Note: the PDK is modified. The flow below ran on ASAP7 with modified .lib files, in which the cells' delays, pin capacitances and power were randomly rescaled. The results are therefore not those of the original ASAP7. The other PDK files (.lef, .gds, wire RC) are unchanged.

**src/rtl/mips_pkg.sv**
```systemverilog
// Shared MIPS core definitions: mul/div opcodes, funct codes and mul/div FSM states.
package mips_pkg;

    typedef enum logic [1:0] {
        MULT  = 2'd0,
        MULTU = 2'd1,
        DIV   = 2'd2,
        DIVU  = 2'd3
    } muldiv_op_e;

    localparam logic [5:0] FUNCT_MFHI  = 6'b010000;
    localparam logic [5:0] FUNCT_MTHI  = 6'b010001;
    localparam logic [5:0] FUNCT_MFLO  = 6'b010010;
    localparam logic [5:0] FUNCT_MTLO  = 6'b010011;
    localparam logic [5:0] FUNCT_MULT  = 6'b011000;
    localparam logic [5:0] FUNCT_MULTU = 6'b011001;
    localparam logic [5:0] FUNCT_DIV   = 6'b011010;
    localparam logic [5:0] FUNCT_DIVU  = 6'b011011;

    typedef enum logic [1:0] {
        ST_IDLE = 2'd0,
        ST_CALC = 2'd1,
        ST_FIX  = 2'd2
    } muldiv_state_e;

    function automatic logic op_is_div(input muldiv_op_e op);
        return (op == DIV) || (op == DIVU);
    endfunction

    function automatic logic op_is_signed(input muldiv_op_e op);
        return (op == MULT) || (op == DIV);
    endfunction

endpackage

```
**src/rtl/mul_div_unit_if.sv**
```systemverilog
// Core <-> mul/div unit connection: start/busy/done handshake plus HI/LO access.
interface mul_div_unit_if
    import mips_pkg::*;
#(
    parameter int WIDTH = 32
) ();
    logic             start;
    muldiv_op_e       op;
    logic [WIDTH-1:0] a;
    logic [WIDTH-1:0] b;
    logic             hi_we;
    logic             lo_we;
    logic [WIDTH-1:0] wdata;
    logic             busy;
    logic             done;
    logic             div_by_zero;
    logic [WIDTH-1:0] hi;
    logic [WIDTH-1:0] lo;

    modport master (
        output start, op, a, b, hi_we, lo_we, wdata,
        input  busy, done, div_by_zero, hi, lo
    );

    modport slave (
        input  start, op, a, b, hi_we, lo_we, wdata,
        output busy, done, div_by_zero, hi, lo
    );
endinterface

```
**src/rtl/mul_div_unit.sv**
```systemverilog
// Iterative multiply/divide unit owning the architectural HI/LO registers.
// Works on magnitudes for WIDTH cycles, then fixes up signs in one final cycle.
module mul_div_unit
    import mips_pkg::*;
#(
    parameter int WIDTH = 32
) (
    input  logic          clk,
    input  logic          reset,
    mul_div_unit_if.slave bus
);
    localparam int CNT_W = $clog2(WIDTH + 1);

    if (WIDTH < 4 || (WIDTH % 2) != 0) begin : g_width_check
        $error("mul_div_unit: WIDTH must be >= 4 and even");
    end

    muldiv_state_e      state_q, state_d;
    logic [CNT_W-1:0]   cnt_q, cnt_d;
    muldiv_op_e         op_q;
    logic [WIDTH-1:0]   opnd_q;     // multiplicand (mul) or divisor (div) magnitude
    logic [WIDTH-1:0]   work_q;     // multiplier shifting out, or dividend shifting into quotient
    logic [WIDTH:0]     acc_q;      // product high half, or working remainder
    logic               res_neg_q, rem_neg_q, b_zero_q;
    logic [WIDTH-1:0]   orig_a_q;
    logic [WIDTH-1:0]   hi_q, lo_q;
    logic               done_q, dbz_q;
    logic               busy;

    logic               sgn;
    logic [WIDTH-1:0]   mag_a, mag_b;
    logic [WIDTH:0]     sum, acc_step;
    logic [WIDTH+1:0]   rem_shift, diff;
    logic [WIDTH-1:0]   work_step;
    logic [2*WIDTH-1:0] prod, prod_fix;
    logic [WIDTH-1:0]   quo_fix, rem_fix, hi_fix, lo_fix;

    // Operand magnitudes for the incoming request
    always_comb begin
        sgn   = op_is_signed(bus.op);
        mag_a = (sgn && bus.a[WIDTH-1]) ? -bus.a : bus.a;
        mag_b = (sgn && bus.b[WIDTH-1]) ? -bus.b : bus.b;
    end

    // One iteration: shift-add for multiply, restoring subtract for divide
    always_comb begin
        sum       = acc_q + (work_q[0] ? {1'b0, opnd_q} : '0);
        rem_shift = {acc_q, work_q[WIDTH-1]};
        diff      = rem_shift - {2'b00, opnd_q};
        if (op_is_div(op_q)) begin
            if (diff[WIDTH+1]) begin
                acc_step  = rem_shift[WIDTH:0];
                work_step = {work_q[WIDTH-2:0], 1'b0};
            end else begin
                acc_step  = diff[WIDTH:0];
                work_step = {work_q[WIDTH-2:0], 1'b1};
            end
        end else begin
            acc_step  = {1'b0, sum[WIDTH:1]};
            work_step = {sum[0], work_q[WIDTH-1:1]};
        end
    end

    // Sign fix-up and divide-by-zero override applied in the final cycle
    always_comb begin
        prod     = {acc_q[WIDTH-1:0], work_q};
        prod_fix = res_neg_q ? -prod : prod;
        quo_fix  = res_neg_q ? -work_q : work_q;
        rem_fix  = rem_neg_q ? -acc_q[WIDTH-1:0] : acc_q[WIDTH-1:0];
        if (!op_is_div(op_q)) begin
            {hi_fix, lo_fix} = prod_fix;
        end else if (b_zero_q) begin
            hi_fix = orig_a_q;
            lo_fix = '1;
        end else begin
            hi_fix = rem_fix;
            lo_fix = quo_fix;
        end
    end

    // FSM state and iteration counter
    always_ff @(posedge clk or posedge reset) begin
        if (reset) begin
            state_q <= ST_IDLE;
            cnt_q   <= '0;
        end else begin
            state_q <= state_d;
            cnt_q   <= cnt_d;
        end
    end

    // Next state: WIDTH iterations in CALC, then a single FIX cycle
    always_comb begin
        state_d = state_q;
        cnt_d   = cnt_q;
        case (state_q)
            ST_IDLE: begin
                if (bus.start) begin
                    state_d = ST_CALC;
                    cnt_d   = '0;
                end
            end
            ST_CALC: begin
                cnt_d = cnt_q + CNT_W'(1);
                if (cnt_d == CNT_W'(WIDTH)) state_d = ST_FIX;
            end
            ST_FIX:  state_d = ST_IDLE;
            default: state_d = ST_IDLE;
        endcase
    end

    // FSM outputs
    always_comb begin
        busy = (state_q != ST_IDLE);
    end

    // Datapath: capture on start, iterate in CALC, write HI/LO in FIX or on MTHI/MTLO
    always_ff @(posedge clk or posedge reset) begin
        if (reset) begin
            op_q      <= MULT;
            opnd_q    <= '0;
            work_q    <= '0;
            acc_q     <= '0;
            res_neg_q <= 1'b0;
            rem_neg_q <= 1'b0;
            b_zero_q  <= 1'b0;
            orig_a_q  <= '0;
            hi_q      <= '0;
            lo_q      <= '0;
            done_q    <= 1'b0;
            dbz_q     <= 1'b0;
        end else begin
            done_q <= 1'b0;
            dbz_q  <= 1'b0;
            case (state_q)
                ST_IDLE: begin
                    if (bus.hi_we) hi_q <= bus.wdata;
                    if (bus.lo_we) lo_q <= bus.wdata;
                    if (bus.start) begin
                        op_q      <= bus.op;
                        orig_a_q  <= bus.a;
                        b_zero_q  <= (bus.b == '0);
                        res_neg_q <= sgn & (bus.a[WIDTH-1] ^ bus.b[WIDTH-1]);
                        rem_neg_q <= sgn & bus.a[WIDTH-1];
                        acc_q     <= '0;
                        if (op_is_div(bus.op)) begin
                            opnd_q <= mag_b;
                            work_q <= mag_a;
                        end else begin
                            opnd_q <= mag_a;
                            work_q <= mag_b;
                        end
                    end
                end
                ST_CALC: begin
                    acc_q  <= acc_step;
                    work_q <= work_step;
                end
                ST_FIX: begin
                    hi_q   <= hi_fix;
                    lo_q   <= lo_fix;
                    done_q <= 1'b1;
                    dbz_q  <= op_is_div(op_q) & b_zero_q;
                end
                default: ;
            endcase
        end
    end

    assign bus.busy        = busy;
    assign bus.done        = done_q;
    assign bus.div_by_zero = dbz_q;
    assign bus.hi          = hi_q;
    assign bus.lo          = lo_q;

endmodule

```
**src/flat_wrapper.sv**
```systemverilog
// flat-port wrapper written by rule: the top's interface ports become plain ports
module mul_div_unit_flat import mips_pkg::*;
#(
    parameter int WIDTH = 32
)
  (clk, reset, bus_start, bus_op, bus_a, bus_b, bus_hi_we, bus_lo_we, bus_wdata, bus_busy, bus_done, bus_div_by_zero, bus_hi, bus_lo);
  mul_div_unit_if #(.WIDTH(WIDTH)) bus_i ();
  input  logic clk;
  input  logic reset;
  input wire logic [$bits(bus_i.start)-1:0] bus_start;
  input wire logic [$bits(bus_i.op)-1:0] bus_op;
  input wire logic [$bits(bus_i.a)-1:0] bus_a;
  input wire logic [$bits(bus_i.b)-1:0] bus_b;
  input wire logic [$bits(bus_i.hi_we)-1:0] bus_hi_we;
  input wire logic [$bits(bus_i.lo_we)-1:0] bus_lo_we;
  input wire logic [$bits(bus_i.wdata)-1:0] bus_wdata;
  output wire logic [$bits(bus_i.busy)-1:0] bus_busy;
  output wire logic [$bits(bus_i.done)-1:0] bus_done;
  output wire logic [$bits(bus_i.div_by_zero)-1:0] bus_div_by_zero;
  output wire logic [$bits(bus_i.hi)-1:0] bus_hi;
  output wire logic [$bits(bus_i.lo)-1:0] bus_lo;
  assign bus_i.start = bus_start;
  assign bus_i.op = bus_op;
  assign bus_i.a = bus_a;
  assign bus_i.b = bus_b;
  assign bus_i.hi_we = bus_hi_we;
  assign bus_i.lo_we = bus_lo_we;
  assign bus_i.wdata = bus_wdata;
  assign bus_busy = bus_i.busy;
  assign bus_done = bus_i.done;
  assign bus_div_by_zero = bus_i.div_by_zero;
  assign bus_hi = bus_i.hi;
  assign bus_lo = bus_i.lo;
  mul_div_unit #(.WIDTH(WIDTH)) u_core (.clk(clk), .reset(reset), .bus(bus_i));
endmodule
```
**config.mk**
```make
export PLATFORM = asap7
export DESIGN_NAME = mul_div_unit_flat
export DESIGN_NICKNAME = d
export VERILOG_FILES = /design/src/rtl/mips_pkg.sv /design/src/rtl/mul_div_unit_if.sv /design/src/rtl/mul_div_unit.sv /design/src/flat_wrapper.sv
export SDC_FILE = /design/constraint.sdc
export NUM_CORES = 1
export LEC_CHECK = 0
export ABC_AREA = 1
export BC_NLDM_LIB_FILES = /design/modified/asap7sc7p5t_AO_RVT_FF_nldm_211120.lib /design/modified/asap7sc7p5t_INVBUF_RVT_FF_nldm_220122.lib /design/modified/asap7sc7p5t_OA_RVT_FF_nldm_211120.lib /design/modified/asap7sc7p5t_SIMPLE_RVT_FF_nldm_211120.lib /design/modified/asap7sc7p5t_SEQ_RVT_FF_nldm_220123.lib
export BUFFER_PORTS_ARGS = -buffer_cell BUFx4_ASAP7_75t_R
export CAP_MARGIN = 10
export CORE_MARGIN = 2.5
export CORE_UTILIZATION = 45
export CORNER = BC
export DETAILED_ROUTE_END_ITERATION = 6
export PLACE_DENSITY = 0.72
export SETUP_SLACK_MARGIN = 10.0
export SLEW_MARGIN = 10
export SYNTH_ARGS = -nofsm -noshare
export SYNTH_HDL_FRONTEND = slang
export SYNTH_SLANG_ARGS = --single-unit
```
**constraint.sdc**
```tcl
# times in ps, capacitances in fF
create_clock -name clk -period 760 [get_ports clk]
set_input_delay 152 -clock clk [delete_from_list [all_inputs] [get_ports clk]]
set_output_delay 152 -clock clk [all_outputs]
set_load 3 [all_outputs]
```
**asap7_excerpts/config.mk**
```make
# From asap7/config.mk (excerpt)
# The design's config.mk overrides what is set with ?=.
export DONT_USE_CELLS          = *x1p*_ASAP7* *xp*_ASAP7*
export DONT_USE_CELLS          += SDF* ICG*
export MIN_ROUTING_LAYER       ?= M2
export MIN_CLK_ROUTING_LAYER   ?= M4
export MAX_ROUTING_LAYER       ?= M7
```
**asap7_excerpts/tech.lef**
```lef
# From asap7/lef/asap7_tech_1x_201209.lef (excerpt)
LAYER M1
  TYPE ROUTING ;
  DIRECTION VERTICAL ;
  PITCH 0.036 ;
  WIDTH 0.018 ;
END M1
LAYER M2
  TYPE ROUTING ;
  DIRECTION HORIZONTAL ;
  WIDTH 0.018 ;
  PITCH 0.045 0.036 ;
END M2
LAYER M3
  TYPE ROUTING ;
  DIRECTION VERTICAL ;
  PITCH 0.036 ;
  WIDTH 0.018 ;
END M3
LAYER M4
  TYPE ROUTING ;
  DIRECTION HORIZONTAL ;
  PITCH 0.048 ;
  WIDTH 0.024 ;
END M4
LAYER M5
  TYPE ROUTING ;
  DIRECTION VERTICAL ;
  PITCH 0.048 ;
  WIDTH 0.024 ;
END M5
LAYER M6
  TYPE ROUTING ;
  DIRECTION HORIZONTAL ;
  PITCH 0.064 ;
  WIDTH 0.032 ;
END M6
LAYER M7
  TYPE ROUTING ;
  DIRECTION VERTICAL ;
  PITCH 0.064 ;
  WIDTH 0.032 ;
  TYPE ROUTING ;
  DIRECTION VERTICAL ;
END M7
# From asap7/lef/asap7sc7p5t_28_R_1x_220121a.lef (excerpt)
SITE asap7sc7p5t
  CLASS CORE ;
  SIZE 0.054 BY 0.270 ;
END asap7sc7p5t
```
**asap7_excerpts/setRC.tcl**
```tcl
# From asap7/setRC.tcl (excerpt)
# kohm/um and fF/um, for estimates until the routed wires are extracted.
set_layer_rc -layer M2 -resistance 4.62311E-02 -capacitance 1.84542E-01
set_layer_rc -layer M3 -resistance 3.63251E-02 -capacitance 1.53955E-01
set_layer_rc -layer M4 -resistance 2.03083E-02 -capacitance 1.89434E-01
set_layer_rc -layer M5 -resistance 1.93005E-02 -capacitance 1.71593E-01
set_layer_rc -layer M6 -resistance 1.18619E-02 -capacitance 1.76146E-01
set_layer_rc -layer M7 -resistance 1.25311E-02 -capacitance 1.47030E-01
set_wire_rc -signal -resistance 3.23151E-02 -capacitance 1.73323E-01
set_wire_rc -clock -resistance 5.13971E-02 -capacitance 1.44549E-01
```
**asap7_excerpts/modified/cells.lib**
```liberty
/* Modified .lib (not the original ASAP7 values) */
/* Excerpt of the modified library that the flow read. It holds, for a selection of cell families,
   the type with the most instances after synthesis of the first run. It also covers part of the
   worst setup path after layout of the first run. Some of that path's arcs have their delay table,
   with only the index points near the path's slews and loads. Of an arc's conditions, only those
   that set its delay on the path are kept. Further tables are examples, with their first few index
   points only. All files have the units and conditions of the first. Other cells, attributes and
   tables are omitted. */
/* /design/modified/asap7sc7p5t_AO_RVT_FF_nldm_211120.lib (modified) */
library (asap7sc7p5t_AO_RVT_FF_nldm_211120) {
  delay_model : table_lookup;
  capacitive_load_unit (1,ff);
  leakage_power_unit : "1pW";
  time_unit : "1ps";
  voltage_unit : "1V";
  input_threshold_pct_fall : 50;
  input_threshold_pct_rise : 50;
  nom_voltage : 0.77;
  output_threshold_pct_fall : 50;
  output_threshold_pct_rise : 50;
  slew_lower_threshold_pct_fall : 10;
  slew_lower_threshold_pct_rise : 10;
  slew_upper_threshold_pct_fall : 90;
  slew_upper_threshold_pct_rise : 90;
  lu_table_template (delay_template_7x7_x1) {
    variable_1 : input_net_transition;
    variable_2 : total_output_net_capacitance;
  }
  cell (AOI21x1_ASAP7_75t_R) {
    area : 0.11664;
    leakage_power () {
      value : 61.4024;
    }
    pin (Y) {
      direction : output;
      function : "(!A1 * !B) + (!A2 * !B)";
      timing () {
        related_pin : "A1";
        timing_sense : negative_unate;
        timing_type : combinational;
        cell_rise (delay_template_7x7_x1) {
          index_1 ("5, 10, 20");
          index_2 ("0.36, 0.72");
          values ( \
            "7.51986, 8.82551", \
            "8.70452, 10.156", \
            "10.3253, 11.9966" \
          );
        }
      }
    }
    pin (A1) {
      direction : input;
      capacitance : 1.28938;
      rise_capacitance : 1.27221;
      fall_capacitance : 1.28938;
    }
    pin (A2) {
      direction : input;
      capacitance : 1.13336;
      rise_capacitance : 1.13239;
      fall_capacitance : 1.13336;
    }
    pin (B) {
      direction : input;
      capacitance : 1.29128;
      rise_capacitance : 1.29128;
      fall_capacitance : 1.2887;
    }
  }
}
/* /design/modified/asap7sc7p5t_INVBUF_RVT_FF_nldm_220122.lib (modified) */
library (asap7sc7p5t_INVBUF_RVT_FF_nldm_211120) {
  lu_table_template (delay_template_7x7_x1) {
    variable_1 : input_net_transition;
    variable_2 : total_output_net_capacitance;
  }
  cell (BUFx2_ASAP7_75t_R) {
    area : 0.0729;
    leakage_power () {
      value : 54.7965;
    }
    pin (Y) {
      direction : output;
      function : "A";
      timing () {
        related_pin : "A";
        timing_sense : positive_unate;
        timing_type : combinational;
        cell_rise (delay_template_7x7_x1) {
          index_1 ("5, 10");
          index_2 ("1.44, 2.88");
          values ( \
            "18.3512, 21.6585", \
            "20.5562, 23.8551" \
          );
        }
      }
    }
    pin (A) {
      direction : input;
      capacitance : 0.530879;
      rise_capacitance : 0.530879;
      fall_capacitance : 0.53057;
    }
  }
  cell (INVx1_ASAP7_75t_R) {
    area : 0.04374;
    leakage_power () {
      value : 20.5482;
    }
    pin (Y) {
      direction : output;
      function : "!A";
      timing () {
        related_pin : "A";
        timing_sense : negative_unate;
        timing_type : combinational;
        cell_fall (delay_template_7x7_x1) {
          index_1 ("40, 80");
          index_2 ("0.72, 1.44, 2.88");
          values ( \
            "13.559, 18.8742, 27.1067", \
            "16.8288, 23.9612, 34.8304" \
          );
        }
      }
    }
    pin (A) {
      direction : input;
      capacitance : 0.683716;
      rise_capacitance : 0.683678;
      fall_capacitance : 0.683716;
    }
  }
}
/* /design/modified/asap7sc7p5t_OA_RVT_FF_nldm_211120.lib (modified) */
library (asap7sc7p5t_OA_RVT_FF_nldm_211120) {
  lu_table_template (delay_template_7x7_x1) {
    variable_1 : input_net_transition;
    variable_2 : total_output_net_capacitance;
  }
  cell (OAI21x1_ASAP7_75t_R) {
    area : 0.11664;
    leakage_power () {
      value : 107.142;
    }
    pin (Y) {
      direction : output;
      function : "(!A1 * !A2) + (!B)";
      timing () {
        related_pin : "A2";
        timing_sense : negative_unate;
        timing_type : combinational;
        cell_rise (delay_template_7x7_x1) {
          index_1 ("10, 20");
          index_2 ("0.72, 1.44, 2.88");
          values ( \
            "13.5473, 16.4803, 22.1939", \
            "16.3583, 19.7086, 25.8856" \
          );
        }
      }
    }
    pin (A1) {
      direction : input;
      capacitance : 1.17725;
      rise_capacitance : 1.17725;
      fall_capacitance : 1.16367;
    }
    pin (A2) {
      direction : input;
      capacitance : 1.02497;
      rise_capacitance : 1.02373;
      fall_capacitance : 1.02497;
    }
    pin (B) {
      direction : input;
      capacitance : 1.30995;
      rise_capacitance : 1.30936;
      fall_capacitance : 1.30995;
    }
  }
}
/* /design/modified/asap7sc7p5t_SIMPLE_RVT_FF_nldm_211120.lib (modified) */
library (asap7sc7p5t_SIMPLE_RVT_FF_nldm_250407) {
  lu_table_template (delay_template_7x7) {
    variable_1 : input_net_transition;
    variable_2 : total_output_net_capacitance;
  }
  power_lut_template (power_template_7x7) {
    variable_1 : input_transition_time;
    variable_2 : total_output_net_capacitance;
  }
  cell (AND3x1_ASAP7_75t_R) {
    area : 0.08748;
    cell_leakage_power : 67.0616;
    leakage_power () {
      value : 67.0616;
    }
    pin (Y) {
      direction : output;
      function : "(A * B * C)";
      timing () {
        related_pin : "A";
        timing_sense : positive_unate;
        timing_type : combinational;
        cell_rise (delay_template_7x7) {
          index_1 ("5, 10");
          index_2 ("0.72, 1.44, 2.88");
          values ( \
            "23.7309, 27.5878, 34.1736", \
            "25.6228, 29.4582, 36.0339" \
          );
        }
      }
    }
    pin (A) {
      direction : input;
      capacitance : 0.509591;
      rise_capacitance : 0.508889;
      fall_capacitance : 0.509591;
    }
    pin (B) {
      direction : input;
      capacitance : 0.477709;
      rise_capacitance : 0.477709;
      fall_capacitance : 0.468995;
    }
    pin (C) {
      direction : input;
      capacitance : 0.503425;
      rise_capacitance : 0.503425;
      fall_capacitance : 0.494113;
    }
  }
  cell (FAx1_ASAP7_75t_R) {
    area : 0.20412;
    pin (CON) {
      direction : output;
      function : "(!A * !B) + (!A * !CI) + (!B * !CI)";
      timing () {
        related_pin : "CI";
        timing_sense : negative_unate;
        timing_type : combinational;
        when : "(!A * B)";
        cell_rise (delay_template_7x7) {
          index_1 ("10, 20, 40, 80");
          index_2 ("1.44, 2.88");
          values ( \
            "26.5186, 37.2707", \
            "30.8391, 41.6023", \
            "39.1523, 50.5557", \
            "50.8337, 65.5928" \
          );
        }
      }
    }
    pin (SN) {
      direction : output;
      function : "(A * B * !CI) + (A * !B * CI) + (!A * B * CI) + (!A * !B * !CI)";
    }
    pin (A) {
      direction : input;
      capacitance : 1.71636;
      rise_capacitance : 1.71636;
      fall_capacitance : 1.71478;
    }
    pin (B) {
      direction : input;
      capacitance : 1.88326;
      rise_capacitance : 1.88052;
      fall_capacitance : 1.88326;
    }
    pin (CI) {
      direction : input;
      capacitance : 1.38708;
      rise_capacitance : 1.38519;
      fall_capacitance : 1.38708;
    }
  }
  cell (MAJx2_ASAP7_75t_R) {
    area : 0.13122;
    cell_leakage_power : 104.583;
    leakage_power () {
      value : 104.583;
    }
    pin (Y) {
      direction : output;
      function : "(A * B) + (A * C) + (B * C)";
    }
    pin (A) {
      direction : input;
      capacitance : 0.554475;
      rise_capacitance : 0.554475;
      fall_capacitance : 0.554218;
    }
    pin (B) {
      direction : input;
      capacitance : 1.05059;
      rise_capacitance : 1.04131;
      fall_capacitance : 1.05059;
    }
    pin (C) {
      direction : input;
      capacitance : 0.90473;
      rise_capacitance : 0.902588;
      fall_capacitance : 0.90473;
    }
  }
  cell (NAND2x1_ASAP7_75t_R) {
    area : 0.08748;
    cell_leakage_power : 47.4648;
    leakage_power () {
      value : 47.4648;
    }
    pin (Y) {
      direction : output;
      function : "(!A) + (!B)";
      timing () {
        related_pin : "A";
        timing_sense : negative_unate;
        timing_type : combinational;
        cell_rise (delay_template_7x7) {
          index_1 ("5, 10");
          index_2 ("0.72, 1.44, 2.88");
          values ( \
            "10.8569, 13.6601, 19.109", \
            "13.1516, 15.9715, 21.4575" \
          );
        }
      }
    }
    pin (A) {
      direction : input;
      capacitance : 0.895553;
      rise_capacitance : 0.895553;
      fall_capacitance : 0.867607;
    }
    pin (B) {
      direction : input;
      capacitance : 0.896856;
      rise_capacitance : 0.89552;
      fall_capacitance : 0.896856;
    }
  }
  cell (NOR2x1_ASAP7_75t_R) {
    area : 0.08748;
    cell_leakage_power : 34.8634;
    leakage_power () {
      value : 34.8634;
    }
    pin (Y) {
      direction : output;
      function : "(!A * !B)";
      timing () {
        related_pin : "B";
        timing_sense : negative_unate;
        timing_type : combinational;
        cell_rise (delay_template_7x7) {
          index_1 ("20, 40");
          index_2 ("1.44, 2.88, 5.76");
          values ( \
            "11.9025, 16.3684, 23.8618", \
            "15.1058, 20.9371, 30.0901" \
          );
        }
      }
      internal_power () {
        related_pin : "B";
        rise_power (power_template_7x7) {
          index_1 ("5, 10");
          index_2 ("0.72, 1.44");
          values ( \
            "0.576949, 0.590283", \
            "0.562125, 0.573182" \
          );
        }
      }
    }
    pin (A) {
      direction : input;
      capacitance : 1.02407;
      rise_capacitance : 0.989585;
      fall_capacitance : 1.02407;
    }
    pin (B) {
      direction : input;
      capacitance : 1.03794;
      rise_capacitance : 1.03794;
      fall_capacitance : 1.0361;
    }
  }
  cell (OR4x1_ASAP7_75t_R) {
    area : 0.10206;
    cell_leakage_power : 73.7533;
    leakage_power () {
      value : 73.7533;
    }
    pin (Y) {
      direction : output;
      function : "(A) + (B) + (C) + (D)";
      timing () {
        related_pin : "A";
        timing_sense : positive_unate;
        timing_type : combinational;
        cell_rise (delay_template_7x7) {
          index_1 ("5, 10");
          index_2 ("0.72, 1.44, 2.88");
          values ( \
            "10.0691, 12.1481, 16.0471", \
            "11.5078, 13.5893, 17.4997" \
          );
        }
      }
    }
    pin (A) {
      direction : input;
      capacitance : 0.683207;
      rise_capacitance : 0.683207;
      fall_capacitance : 0.681595;
    }
    pin (B) {
      direction : input;
      capacitance : 0.638191;
      rise_capacitance : 0.62623;
      fall_capacitance : 0.638191;
    }
    pin (C) {
      direction : input;
      capacitance : 0.636827;
      rise_capacitance : 0.623653;
      fall_capacitance : 0.636827;
    }
    pin (D) {
      direction : input;
      capacitance : 0.655661;
      rise_capacitance : 0.641337;
      fall_capacitance : 0.655661;
    }
  }
  cell (TIEHIx1_ASAP7_75t_R) {
    area : 0.04374;
    cell_leakage_power : 0.78701;
    leakage_power () {
      value : 0.78701;
    }
    pin (H) {
      direction : output;
      function : "1";
    }
  }
  cell (XOR2x2_ASAP7_75t_R) {
    area : 0.16038;
    cell_leakage_power : 212.922;
    leakage_power () {
      value : 212.922;
    }
    pin (Y) {
      direction : output;
      function : "(A * !B) + (!A * B)";
      internal_power () {
        related_pin : "B";
        rise_power (power_template_7x7) {
          index_1 ("5, 10, 20");
          index_2 ("1.44, 2.88, 5.76");
          values ( \
            "1.4571, 1.47232, 1.49742", \
            "1.4433, 1.46159, 1.48146", \
            "1.43549, 1.45265, 1.4749" \
          );
        }
      }
    }
    pin (A) {
      direction : input;
      capacitance : 0.995826;
      rise_capacitance : 0.918719;
      fall_capacitance : 0.995826;
    }
    pin (B) {
      direction : input;
      capacitance : 1.08174;
      rise_capacitance : 1.08174;
      fall_capacitance : 1.0752;
    }
  }
}
/* /design/modified/asap7sc7p5t_SEQ_RVT_FF_nldm_220123.lib (modified) */
library (asap7sc7p5t_SEQ_RVT_FF_nldm_220123) {
  lu_table_template (delay_template_7x7) {
    variable_1 : input_net_transition;
    variable_2 : total_output_net_capacitance;
  }
  power_lut_template (passive_power_template_7x1) {
    variable_1 : input_transition_time;
  }
  cell (DFFASRHQNx1_ASAP7_75t_R) {
    area : 0.37908;
    leakage_power () {
      value : 167.79;
    }
    pin (QN) {
      direction : output;
      function : "IQN";
      timing () {
        related_pin : "CLK";
        timing_sense : non_unate;
        timing_type : rising_edge;
        cell_fall (delay_template_7x7) {
          index_1 ("5, 10, 20, 40");
          index_2 ("2.88, 5.76");
          values ( \
            "56.5755, 68.2318", \
            "58.4363, 70.0891", \
            "61.8299, 73.4833", \
            "66.8364, 78.4992" \
          );
        }
      }
    }
    pin (CLK) {
      direction : input;
      capacitance : 0.442774;
      rise_capacitance : 0.442774;
      fall_capacitance : 0.442603;
      internal_power () {
        when : "(!D * !RESETN * !SETN * !QN)";
        rise_power (passive_power_template_7x1) {
          index_1 ("5, 10");
          values ( \
            "0.20739, 0.204389" \
          );
        }
      }
    }
    pin (D) {
      direction : input;
      capacitance : 0.548618;
      rise_capacitance : 0.548618;
      fall_capacitance : 0.54605;
    }
    pin (RESETN) {
      direction : input;
      capacitance : 0.70656;
      rise_capacitance : 0.70656;
      fall_capacitance : 0.704267;
    }
    pin (SETN) {
      direction : input;
      capacitance : 1.02472;
      rise_capacitance : 1.02266;
      fall_capacitance : 1.02472;
    }
    ff (IQN,IQNN) {
      clear : "!SETN";
      clocked_on : "CLK";
      next_state : "!D";
      preset : "!RESETN";
    }
  }
}
```
# results with the modified .lib
### The excerpt's cells in the synthesized netlist of the first run

Instances and area:

| cell | count | total area (um^2) |
|---|---|---|
| NOR2x1 | 652 | 57.037 |
| INVx1 | 372 | 16.271 |
| NAND2x1 | 272 | 23.795 |
| AOI21x1 | 212 | 24.728 |
| DFFASRHQNx1 | 207 | 78.470 |
| XOR2x2 | 157 | 25.180 |
| OAI21x1 | 141 | 16.446 |
| BUFx2 | 115 | 8.384 |
| AND3x1 | 57 | 4.986 |
| OR4x1 | 56 | 5.715 |
| MAJx2 | 11 | 1.443 |
| FAx1 | 2 | 0.408 |
| TIEHIx1 | 1 | 0.044 |
| other types (37) | 752 | 86.838 |
| all cells | 3007 | 349.745 |

### Cell delays on the worst setup path of the routed design of the first run

Extracted parasitics: loads include the wires, and delays are computed at the effective capacitance, not at the whole load.

| start of the path | value |
|---|---|
| path type | reg-to-reg |
| launch clock arrival | 95.6 ps |

Arc by arc:

| cell | pins | transitions | input wire delay (ps) | input transition (ps) | load (fF) | arc delay (ps) | arrival at the output (ps) |
|---|---|---|---|---|---|---|---|
| DFFASRHQNx1 | CLK to QN | rise to fall | 0.0 | 19.3 | 4.03 | 66.1 | 161.8 |
| INVx1 | A to Y | fall to rise | 0.1 | 40.7 | 10.46 | 62.2 | 224.0 |
| NOR2x1 | B to Y | rise to fall | 0.7 | 101.6 | 2.52 | 25.9 | 250.7 |
| FAx1 | CI to CON | fall to rise | 0.1 | 32.5 | 1.96 | 40.1 | 290.9 |
| INVx1 | A to Y | rise to fall | 0.1 | 62.3 | 1.33 | 20.7 | 311.6 |
| NOR3x1 | C to Y | fall to rise | 0.1 | 27.2 | 2.46 | 17.2 | 328.9 |
| NOR2x1 | A to Y | rise to fall | 0.2 | 21.7 | 2.24 | 15.5 | 344.6 |
| NOR2x1 | B to Y | fall to rise | 0.1 | 20.7 | 1.97 | 13.6 | 358.3 |
| NOR2x2 | A to Y | rise to fall | 0.1 | 18.0 | 4.61 | 14.4 | 372.9 |
| NOR2x2 | B to Y | fall to rise | 0.9 | 19.6 | 2.20 | 10.6 | 384.3 |
| NOR2x2 | B to Y | rise to fall | 0.2 | 13.5 | 5.79 | 13.3 | 397.8 |
| NOR2x2 | B to Y | fall to rise | 1.3 | 24.5 | 2.47 | 11.9 | 410.9 |
| NOR3x1 | A to Y | rise to fall | 0.2 | 15.1 | 2.23 | 13.3 | 424.4 |
| XOR2x2 | A to Y | fall to rise | 0.1 | 28.2 | 56.79 | 97.0 | 521.5 |
| NOR3x1 | C to Y | rise to fall | 36.1 | 230.7 | 1.13 | 40.9 | 598.4 |
| NOR2x1 | A to Y | fall to rise | 0.1 | 45.1 | 1.10 | 13.7 | 612.2 |
| NOR2x1 | B to Y | rise to fall | 0.0 | 18.1 | 1.08 | 9.7 | 622.0 |
| OAI21x1 | A2 to Y | fall to rise | 0.1 | 15.0 | 0.60 | 14.4 | 636.5 |

| at the end point | value |
|---|---|
| data arrival time | 636.5 ps |
| data required time | 831.8 ps |
| slack | 195.2 ps |

# results with the modified .lib
==> flow_metrics.env, run 1 <==
export IMPL_fin_setup_tns_ps=0
export IMPL_htreeDepth=1
export IMPL_port_buffers=169
export IMPL_finalMaxSlewViolations=0
export IMPL_cts_inserted_buffers=14
export IMPL_nNetsFinal=3364
export IMPL_path_cells="INVx1 > NOR2x1 > FAx1 > INVx1 > NOR3x1 > NOR2x1 > NOR2x1 > NOR2x2 > NOR2x2 > NOR2x2 > NOR2x2 > NOR3x1 > XOR2x2 > NOR3x1 > NOR2x1 > NOR2x1 > OAI21x1"
export IMPL_final_antenna_net_count=0
export IMPL_drive_gt1_frac=0.206
export IMPL_grt_pass1_vias=23200
export IMPL_start_kind="flop"
export IMPL_grt_setup_unrepaired="false"
export IMPL_cellLeakagePower_nw=183
export IMPL_critical_path_required_ps=832
export IMPL_worst_pin_slew_ps=241
export IMPL_cp_max_fo=44
export IMPL_start_util=0.457
export IMPL_wl_m2_um=3660
export IMPL_hold_viol_final=0
export IMPL_grt_max_degree=85
export IMPL_ctsLongestPathBuffers=3
export IMPL_antenna_cells=0
export IMPL_grt_pass1_wl_um=14800
export IMPL_syn2layout_area_growth_pct=7.77
export IMPL_period_share=0.743
export IMPL_drt_wl_total_um=10400
export IMPL_critPathKind="flop to flop"
export IMPL_setup_viol=0
export IMPL_netlist_area_leader_share=0.224
export IMPL_seq_area_frac_synth=0.224
export IMPL_postCtsSetupBuffers=0
export IMPL_die_w_um=32.9
export IMPL_cts_resized=0
export IMPL_final_cell_mix="652 x NOR2x1, 366 x INVx1, 272 x NAND2x1"
export IMPL_gp_congestion=0.635
export IMPL_critical_path_arrival_ps=637
export IMPL_final_common_cell="NOR2x1"
export IMPL_critical_path_top_delay_family="simple AND/OR/NAND/NOR gates"
export IMPL_cts_sinks=207
export IMPL_critical_path_slowest_cell="XOR2x2"
export IMPL_crit_top_cell="NOR2x1"
export IMPL_hold_class="flop to flop"
export IMPL_rr_worst_depth=17
export IMPL_min_to="u_core.bus.lo[15]$_DFFE_PP0P_"
export IMPL_min_from="u_core.bus.lo[15]$_DFFE_PP0P_"
export IMPL_r2r_start="u_core.work_q[31]$_DFFE_PP0P_"
export IMPL_ys_types=50
export IMPL_core_area_um2=766
export IMPL_dr_wl_m4_um=1640
export IMPL_max_vdd_ir_drop_mv=4.76
export IMPL_clk_pin_slew_ps=22
export IMPL_worstReg2RegEnd="u_core.acc_q[27]$_DFFE_PP0P_"
export IMPL_rows=102
export IMPL_die_y_um=32.9
export IMPL_outcome="finished clean"
export IMPL_clkLatencyLatePin_ps=98
export IMPL_clock_skew_ps=11.2
export IMPL_groute_usage_overall=0.111
export IMPL_yosysWarnings=1
export IMPL_synth_area_leader_cell="DFFASRHQNx1"
export IMPL_slew_headroom=0.246
export IMPL_io_pins=170
export IMPL_worstHoldPathCells=1
export IMPL_synthCells=3007
export IMPL_max_cap_viol_count=0
export IMPL_cts_root_buf="BUFx8"
export IMPL_min_period_ps=565
export IMPL_wl_per_cell_um=2.94
export IMPL_cpPeakStageDelay_ps=97
export IMPL_syn_cell_area_um2=350
export IMPL_grt_overflow_total=0
export IMPL_synth_seq_cells=207
export IMPL_clock_fmax_mhz=1770
export IMPL_drc_errors=0
export IMPL_synth_area_leaders="DFFASRHQNx1 22%, NOR2x1 16%, XOR2x2 7.2%"
export IMPL_die_area_um2=1080
export IMPL_synth_async_sr_flop_share=1.00
export IMPL_wl_m3_um=4850
export IMPL_cts_tree="built"
export IMPL_endpoint_kind="flop"
export IMPL_power_mw=4.74
export IMPL_holdBufCountCts=0
export IMPL_hpwl_um=8380
export IMPL_synth_flop_cell="DFFASRHQNx1"
export IMPL_postSynthAreaPerCell_um2=0.116
export IMPL_dr_total_vias=27800
export IMPL_drt_vias_per_instance=7.89
export IMPL_power_density_nw_per_um2=12600
export IMPL_rrSetupSlack_ps=195
export IMPL_drt_pass1_iter_count=4
export IMPL_crit_buf_inv=2
export IMPL_drt_iter0_drc=533
-- layer usage --
metal / GRT usage / vias up / part of all wire
M1: - / 10000 / -
M2: 0.262 / 15300 / 0.35
M3: 0.218 / 2297 / 0.47
M4: 0.0450 / 169 / 0.16
M5: 0.0137 / 2 / 0.020
M6: 0 / 0 / 0
M7: 0 / - / 0
-- worst max path at each step --
stage / cells after the start / slack (ps) / start / to
after global routing: 15 / 177 / u_core.work_q[31]$_DFFE_PP0P_ / u_core.acc_q[17]$_DFFE_PP0P_
final: 17 / 195 / u_core.work_q[31]$_DFFE_PP0P_ / u_core.acc_q[27]$_DFFE_PP0P_
after floorplan: 1 / 115 / reset / u_core.acc_q[0]$_DFFE_PP0P_
after CTS: 15 / 215 / u_core.work_q[31]$_DFFE_PP0P_ / u_core.acc_q[17]$_DFFE_PP0P_
after detailed placement: 10 / 198 / bus_lo_we / u_core.bus.lo[14]$_DFFE_PP0P_
after global placement: 10 / 198 / bus_lo_we / u_core.bus.lo[20]$_DFFE_PP0P_
-- logic make-up after synthesis --
logic type / synth area share
AOI/OAI and AO/OA: 0.247
DFF: 0.224
adders and majority gates: 0.00529
and+or+nand+nor: 0.344
xor gates and xnor gates: 0.0863
other: 0.000125
buffers and inverters: 0.0929
-- sequential cells by signal, summed over array words and instances, names as in the netlist --
| name | count |
|---|---|
| u_core.acc_q | 33 |
| u_core.b_zero_q | 1 |
| u_core.bus.div_by_zero | 1 |
| u_core.bus.done | 1 |
| u_core.bus.hi | 32 |
| u_core.bus.lo | 32 |
| u_core.cnt_q | 6 |
| u_core.op_q | 1 |
| u_core.opnd_q | 32 |
| u_core.orig_a_q | 32 |
| u_core.rem_neg_q | 1 |
| u_core.res_neg_q | 1 |
| u_core.state_q | 2 |
| u_core.work_q | 32 |
-- metrics by stage --
| stage | std cells | setup WS, ps | hold WS [ps] | utilization | area [um2] |
|---|---|---|---|---|---|
| 6_report | 3522 | 195 | 49.4 | 0.492 | 377 |
| 5_1_grt | 3522 | 177 | 50.9 | 0.492 | 377 |
| 2_1_floorplan | 3213 | 115 | 47.4 | - | 359 |
| 3_3_place_gp | 3498 | 198 | 49.0 | 0.485 | 372 |
| 4_1_cts | 3521 | 215 | 49.9 | 0.492 | 377 |
| 3_5_place_dp | 3498 | 198 | 49.4 | 0.485 | 372 |
-- cell type report --
cell class,instances,area (um2)
tie,207,9.05
timing repair buffer,194,20.0
clock inverter,6,0.583
tap,256,7.46
clock buffer,17,4.48
sequential,207,78.5
multi-input combinational,2240,239
fill,4169,389
inverter,395,18.0
-- synth_stat cells, drive strengths merged (56+ instances only) --
cell type / n
AO21: 199
OAI21: 141
XOR2: 157
NOR3: 89
NAND2: 278
BUF: 164
AND3: 57
OA21: 89
NOR2: 662
INV: 395
OR4: 56
AOI21: 212
DFFASRHQN: 207
-- report_power, final --
| group | leakage (nW) | total (mW) | internal (mW) | switching (mW) |
|---|---|---|---|---|
| logic | 159 | 3.71 | 1.54 | 2.17 |
| clock network | 3.05 | 0.303 | 0.150 | 0.153 |
| registers | 21.1 | 0.725 | 0.421 | 0.305 |
| total | 183 | 4.74 | 2.11 | 2.62 |
(Power assumes the default switching activity.)
==> run 2, diff against run 1 <==
==> constraint.sdc (replaced) <==
# times in ps, capacitances in fF
create_clock -name clk -period 520 [get_ports clk]
set_input_delay 104 -clock clk [delete_from_list [all_inputs] [get_ports clk]]
set_output_delay 104 -clock clk [all_outputs]
set_load 3 [all_outputs]
# results with the modified .lib
==> run 2 against run 1 <==
  * Cell area rose by 0.78%
  * Sequential cell count did not move
  * Clock power rose by 49%
  * Total power rose by 48%
  * Largest cell class unchanged
  * Via count rose by 0.68%
  * Non-clock buffer count rose by 30
  * Critical path type unchanged
==> flow_metrics.env, run 2 (synthesized netlist as in run 1, its figures left out) <==
export IMPL_outcome="finished clean"
export IMPL_antenna_cells=0
export IMPL_period_share=0.915
export IMPL_clk_pin_slew_ps=17
export IMPL_drt_pass1_iter_count=5
export IMPL_hold_class="input port to asynchronous set/reset pin"
export IMPL_die_y_um=32.9
export IMPL_drt_vias_per_instance=7.88
export IMPL_clkLatencyLatePin_ps=98
export IMPL_cellLeakagePower_nw=184
export IMPL_htreeDepth=1
export IMPL_gp_congestion=0.638
export IMPL_cts_resized=0
export IMPL_grt_max_degree=80
export IMPL_grt_pass1_wl_um=15000
export IMPL_dr_total_vias=28000
export IMPL_worst_pin_slew_ps=221
export IMPL_drive_gt1_frac=0.213
export IMPL_start_util=0.457
export IMPL_final_common_cell="NOR2x1"
export IMPL_max_cap_viol_count=0
export IMPL_max_vdd_ir_drop_mv=6.69
export IMPL_largest_register_ffs=33
export IMPL_min_period_ps=476
export IMPL_critical_path_arrival_ps=547
export IMPL_fin_setup_tns_ps=0
export IMPL_cts_tree="built"
export IMPL_grt_pass1_vias=23500
export IMPL_hpwl_um=8700
export IMPL_rows=102
export IMPL_cp_max_fo=30
export IMPL_place_area_um2=375
export IMPL_endpoint_kind="flop"
export IMPL_nFillCells=4226
export IMPL_cts_root_buf="BUFx8"
export IMPL_drt_wl_total_um=10600
export IMPL_groute_usage_overall=0.113
export IMPL_core_area_um2=766
export IMPL_start_kind="flop"
export IMPL_final_util=0.496
export IMPL_finalMaxSlewViolations=0
export IMPL_nNetsFinal=3394
export IMPL_drt_iter0_drc=675
export IMPL_setup_viol=0
export IMPL_die_area_um2=1080
export IMPL_pre_cts_slack_ps=66.1
export IMPL_regMostFlops="u_core.acc_q"
export IMPL_critPathKind="flop to flop"
export IMPL_io_pins=170
export IMPL_slew_headroom=0.309
export IMPL_fin_ws_ps=44.0
export IMPL_final_antenna_net_count=0
export IMPL_ctsLongestPathBuffers=3
export IMPL_grt_setup_unrepaired="false"
export IMPL_design_area_um2=380
export IMPL_critical_path_required_ps=591
export IMPL_drc_errors=0
export IMPL_syn2layout_area_growth_pct=8.61
export IMPL_grt_overflow_total=0
export IMPL_cts_sinks=207
export IMPL_power_mw=7.02
export IMPL_crit_path_start="u_core.work_q[0]$_DFFE_PP0P_"
export IMPL_r2r_start="u_core.work_q[0]$_DFFE_PP0P_"
export IMPL_clock_skew_ps=10.7
export IMPL_port_buffers=169
export IMPL_hold_viol_final=0
export IMPL_die_w_um=32.9
export IMPL_wl_per_cell_um=2.98
export IMPL_cts_inserted_buffers=14
export IMPL_postCtsSetupBuffers=0
export IMPL_holdBufCountCts=0
export IMPL_final_cell_mix="652 x NOR2x1, 366 x INVx1, 272 x NAND2x1"
export IMPL_clock_fmax_mhz=2100
export IMPL_power_density_nw_per_um2=18500
-- run 2: cell type report --
cell class / count / area [um2] / share of cell area
tap: 256 / 7.46 / 0.0197
sequential: 207 / 78.5 / 0.207
inverter: 395 / 18.0 / 0.0474
clock inverter: 7 / 0.948 / 0.00249
multi-input combinational: 2240 / 239 / 0.629
clock buffer: 16 / 4.40 / 0.0116
timing repair buffer: 224 / 22.6 / 0.0596
tie: 207 / 9.05 / 0.0238
-- run 2: path summary, 6_finish.rpt --
check,to,slack (ps),cells past startpoint
setup / recovery,u_core.acc_q[31]$_DFFE_PP0P_,44,17
hold / removal,u_core.cnt_q[0]$_DFFE_PP0P_,30,2
setup reg to reg,u_core.acc_q[31]$_DFFE_PP0P_,44,17
hold reg to reg,u_core.bus.lo[21]$_DFFE_PP0P_,50,1
max in group asynchronous,u_core.bus.lo[19]$_DFFE_PP0P_,356,3
min in group clk,u_core.orig_a_q[11]$_DFFE_PP0P_,32,2
-- run 2: through the flow --
stage | std cells | hold slack (ps)
floorplan | 3213 | 47.4
CTS | 3552 | 29.6
global placement | 3529 | 49.2
global route | 3552 | 26.9
detailed placement | 3529 | 49.0
finish | 3552 | 30.2
-- run 2: routing by layer --
metal | track usage | wire [um] | vias to the layer above
M6 | 0 | 3 | 0
M7 | 0 | 0 | -
M4 | 0.0394 | 1510 | 191
M1 | - | - | 10100
M2 | 0.266 | 3730 | 15500
M3 | 0.224 | 4980 | 2224
M5 | 0.0225 | 340 | 4
-- run 2: critical path, stage by stage (launching register included) --
cell         delay, ps
DFFASRHQNx1         73
BUFx6f              40
BUFx3               54
NOR3x1              23
INVx1               15
NAND2x1             24
NOR2x1              16
NAND2x1             21
NOR2x1              11
NAND2x1             17
AOI21x1             28
NOR2x1              25
NOR2x1              18
NOR2x1              11
NOR2x1              10
NOR3x1              13
NOR2x1              15
OAI21x1             15
-- run 2: where the power goes --
part / leakage (nW) / switching [mW] / total, mW / internal (mW)
combinational: 160 / 3.26 / 5.53 / 2.27
sequential: 21.1 / 0.425 / 1.04 / 0.614
clock: 3.13 / 0.230 / 0.450 / 0.219
==> run 3, diff against run 2 <==
--- a/config.mk
+++ b/config.mk
@@ -14,6 +14,7 @@
 export CORNER = BC
 export DETAILED_ROUTE_END_ITERATION = 6
 export PLACE_DENSITY = 0.72
+export REMOVE_ABC_BUFFERS = 1
 export SETUP_SLACK_MARGIN = 10.0
 export SLEW_MARGIN = 10
 export SYNTH_ARGS = -nofsm -noshare
# results with the modified .lib
==> run 3 against run 2 <==
  * Sequential cell count unchanged
  * Cell area grew 0.16%
  * Sequential share of layout area hardly changed
  * Global-route usage fell by 0.52 points
  * First-iteration DRC count down 15%
  * Total power fell by 1.4%
  * Largest cell class unchanged
  * Final cell count increased by 0.14%
  * Core utilization grew 0.080 points
  * Clock-buffer cell count fell by 1
  * Critical path depth down 1
  * Die area is the same
==> flow_metrics.env, run 3 (synthesized netlist as in run 1, its figures left out) <==
export IMPL_holdBufCountCts=0
export IMPL_critPathKind="flop to flop"
export IMPL_setup_viol=0
export IMPL_hold_viol_final=0
export IMPL_groute_usage_overall=0.108
export IMPL_grt_max_degree=77
export IMPL_port_buffers=169
export IMPL_drc_errors=0
export IMPL_clock_fmax_mhz=2180
export IMPL_clkPwrFrac=0.064
export IMPL_rows=102
export IMPL_grt_setup_unrepaired="false"
export IMPL_switching_share=0.552
export IMPL_die_w_um=32.9
export IMPL_comb_power_share=0.790
export IMPL_cellLeakagePower_nw=185
export IMPL_max_cap_viol_count=0
export IMPL_gp_congestion=0.647
export IMPL_cts_inserted_buffers=14
export IMPL_fin_setup_tns_ps=0
export IMPL_die_y_um=32.9
export IMPL_p_int_mw=3.10
export IMPL_slew_headroom=0.0154
export IMPL_final_antenna_net_count=0
export IMPL_layoutNonFillerInstCount=3557
export IMPL_ctsLongestPathBuffers=3
export IMPL_worst_pin_slew_ps=315
export IMPL_grt_overflow_total=0
export IMPL_period_share=0.884
export IMPL_regMostFlops="u_core.acc_q"
export IMPL_clkLatencyLatePin_ps=96
export IMPL_htreeDepth=1
export IMPL_cts_sinks=207
export IMPL_start_kind="flop"
export IMPL_antenna_cells=0
export IMPL_dp_cells=3534
export IMPL_max_vdd_ir_drop_mv=7.35
export IMPL_largest_register_ffs=33
export IMPL_p_seq_frac=0.146
export IMPL_min_period_ps=460
export IMPL_io_pins=170
export IMPL_postCtsSetupBuffers=0
export IMPL_drt_vias_per_instance=7.82
export IMPL_critical_path_required_ps=591
export IMPL_outcome="finished clean"
export IMPL_nFillCells=4199
export IMPL_final_util=0.497
export IMPL_drt_pass1_iter_count=4
export IMPL_drt_wl_total_um=10100
export IMPL_hpwl_um=8200
export IMPL_power_density_nw_per_um2=18200
export IMPL_wl_per_cell_um=2.84
export IMPL_clk_pin_slew_ps=18
export IMPL_clock_skew_ps=8.63
export IMPL_power_mw=6.92
export IMPL_final_common_cell="NOR2x1"
export IMPL_cts_resized=0
export IMPL_dr_total_vias=27800
export IMPL_grt_pass1_wl_um=14600
export IMPL_syn2layout_area_growth_pct=8.78
export IMPL_cts_tree="built"
export IMPL_start_util=0.457
export IMPL_hold_class="input port to asynchronous set/reset pin"
export IMPL_cts_root_buf="BUFx8"
export IMPL_drt_iter0_drc=575
export IMPL_core_area_um2=766
export IMPL_cp_max_fo=10
export IMPL_whs_ps=32.5
export IMPL_nNetsFinal=3399
export IMPL_die_area_um2=1080
export IMPL_drive_gt1_frac=0.215
export IMPL_critical_path_arrival_ps=531
export IMPL_finalMaxSlewViolations=0
export IMPL_final_cell_mix="652 x NOR2x1, 365 x INVx1, 272 x NAND2x1"
export IMPL_power_switching_mw=3.82
export IMPL_grt_pass1_vias=23900
export IMPL_endpoint_kind="flop"
-- run 3: final cells by class --
cell class,instances,area [um2],area share
flip-flops and latches,207,78.5,0.206
clock inverters,8,1.09,0.00287
clock buffers,15,4.37,0.0115
repair buffers,229,23.1,0.0608
inverters,395,18.0,0.0473
tie cells,207,9.05,0.0238
well taps,256,7.46,0.0196
multi-input cells,2240,239,0.628
-- run 3: worst max-delay path, cell delays in order, from the launching register on --
cell	delay, ps
DFFASRHQNx1	77
INVx2	43
NAND2x1	40
FAx1	35
INVx1	26
NOR3x1	23
NOR2x1	17
INVx1	17
NAND2x1	24
AOI21x1	27
NOR2x1	23
NOR2x1	18
NOR2x1	11
NOR2x1	10
NOR3x1	12
NOR2x1	14
OAI21x1	15
-- run 3: metal layers --
metal / global-route usage / share of wire / routed length (um) / vias to the layer above
M1: - / - / - / 10100
M2: 0.257 / 0.35 / 3530 / 15300
M3: 0.215 / 0.47 / 4730 / 2292
M4: 0.0369 / 0.15 / 1540 / 169
M5: 0.0173 / 0.029 / 291 / 4
M6: 0 / 0 / 0 / 4
M7: 0 / 0 / 0 / -
-- run 3: path summary, 6_finish.rpt --
path | startpoint | end | slack [ps] | depth (start not counted)
min in group clk | bus_a[22] | u_core.orig_a_q[22]$_DFFE_PP0P_ | 38 | 2
worst max register to register | u_core.acc_q[0]$_DFFE_PP0P_ | u_core.acc_q[31]$_DFFE_PP0P_ | 60 | 16
worst min-delay path | reset | u_core.bus.lo[4]$_DFFE_PP0P_ | 33 | 2
max in group asynchronous | reset | u_core.b_zero_q$_DFFE_PP0P_ | 290 | 3
worst max-delay path | u_core.acc_q[0]$_DFFE_PP0P_ | u_core.acc_q[31]$_DFFE_PP0P_ | 60 | 16
worst min register to register | u_core.bus.lo[25]$_DFFE_PP0P_ | u_core.bus.lo[25]$_DFFE_PP0P_ | 50 | 1
-- run 3: per-stage QoR --
| step | area, um2 | setup WS, ps |
|---|---|---|
| final | 380 | 60.3 |
| after global routing | 380 | 33.5 |
| after CTS | 380 | 66.8 |
| after detailed placement | 375 | 73.8 |
| after global placement | 375 | 77.7 |
| after floorplan | 344 | -504 |
-- run 3: power groups by stage --
| stage | logic [mW] | registers, mW | clock network (mW) |
|---|---|---|---|
| 5_1_grt | 5.66 | 1.02 | 0.463 |
| 3_5_place_dp | 5.40 | 1.01 | 0 |
| 4_1_cts | 5.41 | 1.01 | 0.445 |
| 3_3_place_gp | 5.38 | 1.01 | 0 |
| 2_1_floorplan | 4.72 | 1.02 | 0 |
| 6_report | 5.47 | 1.01 | 0.445 |
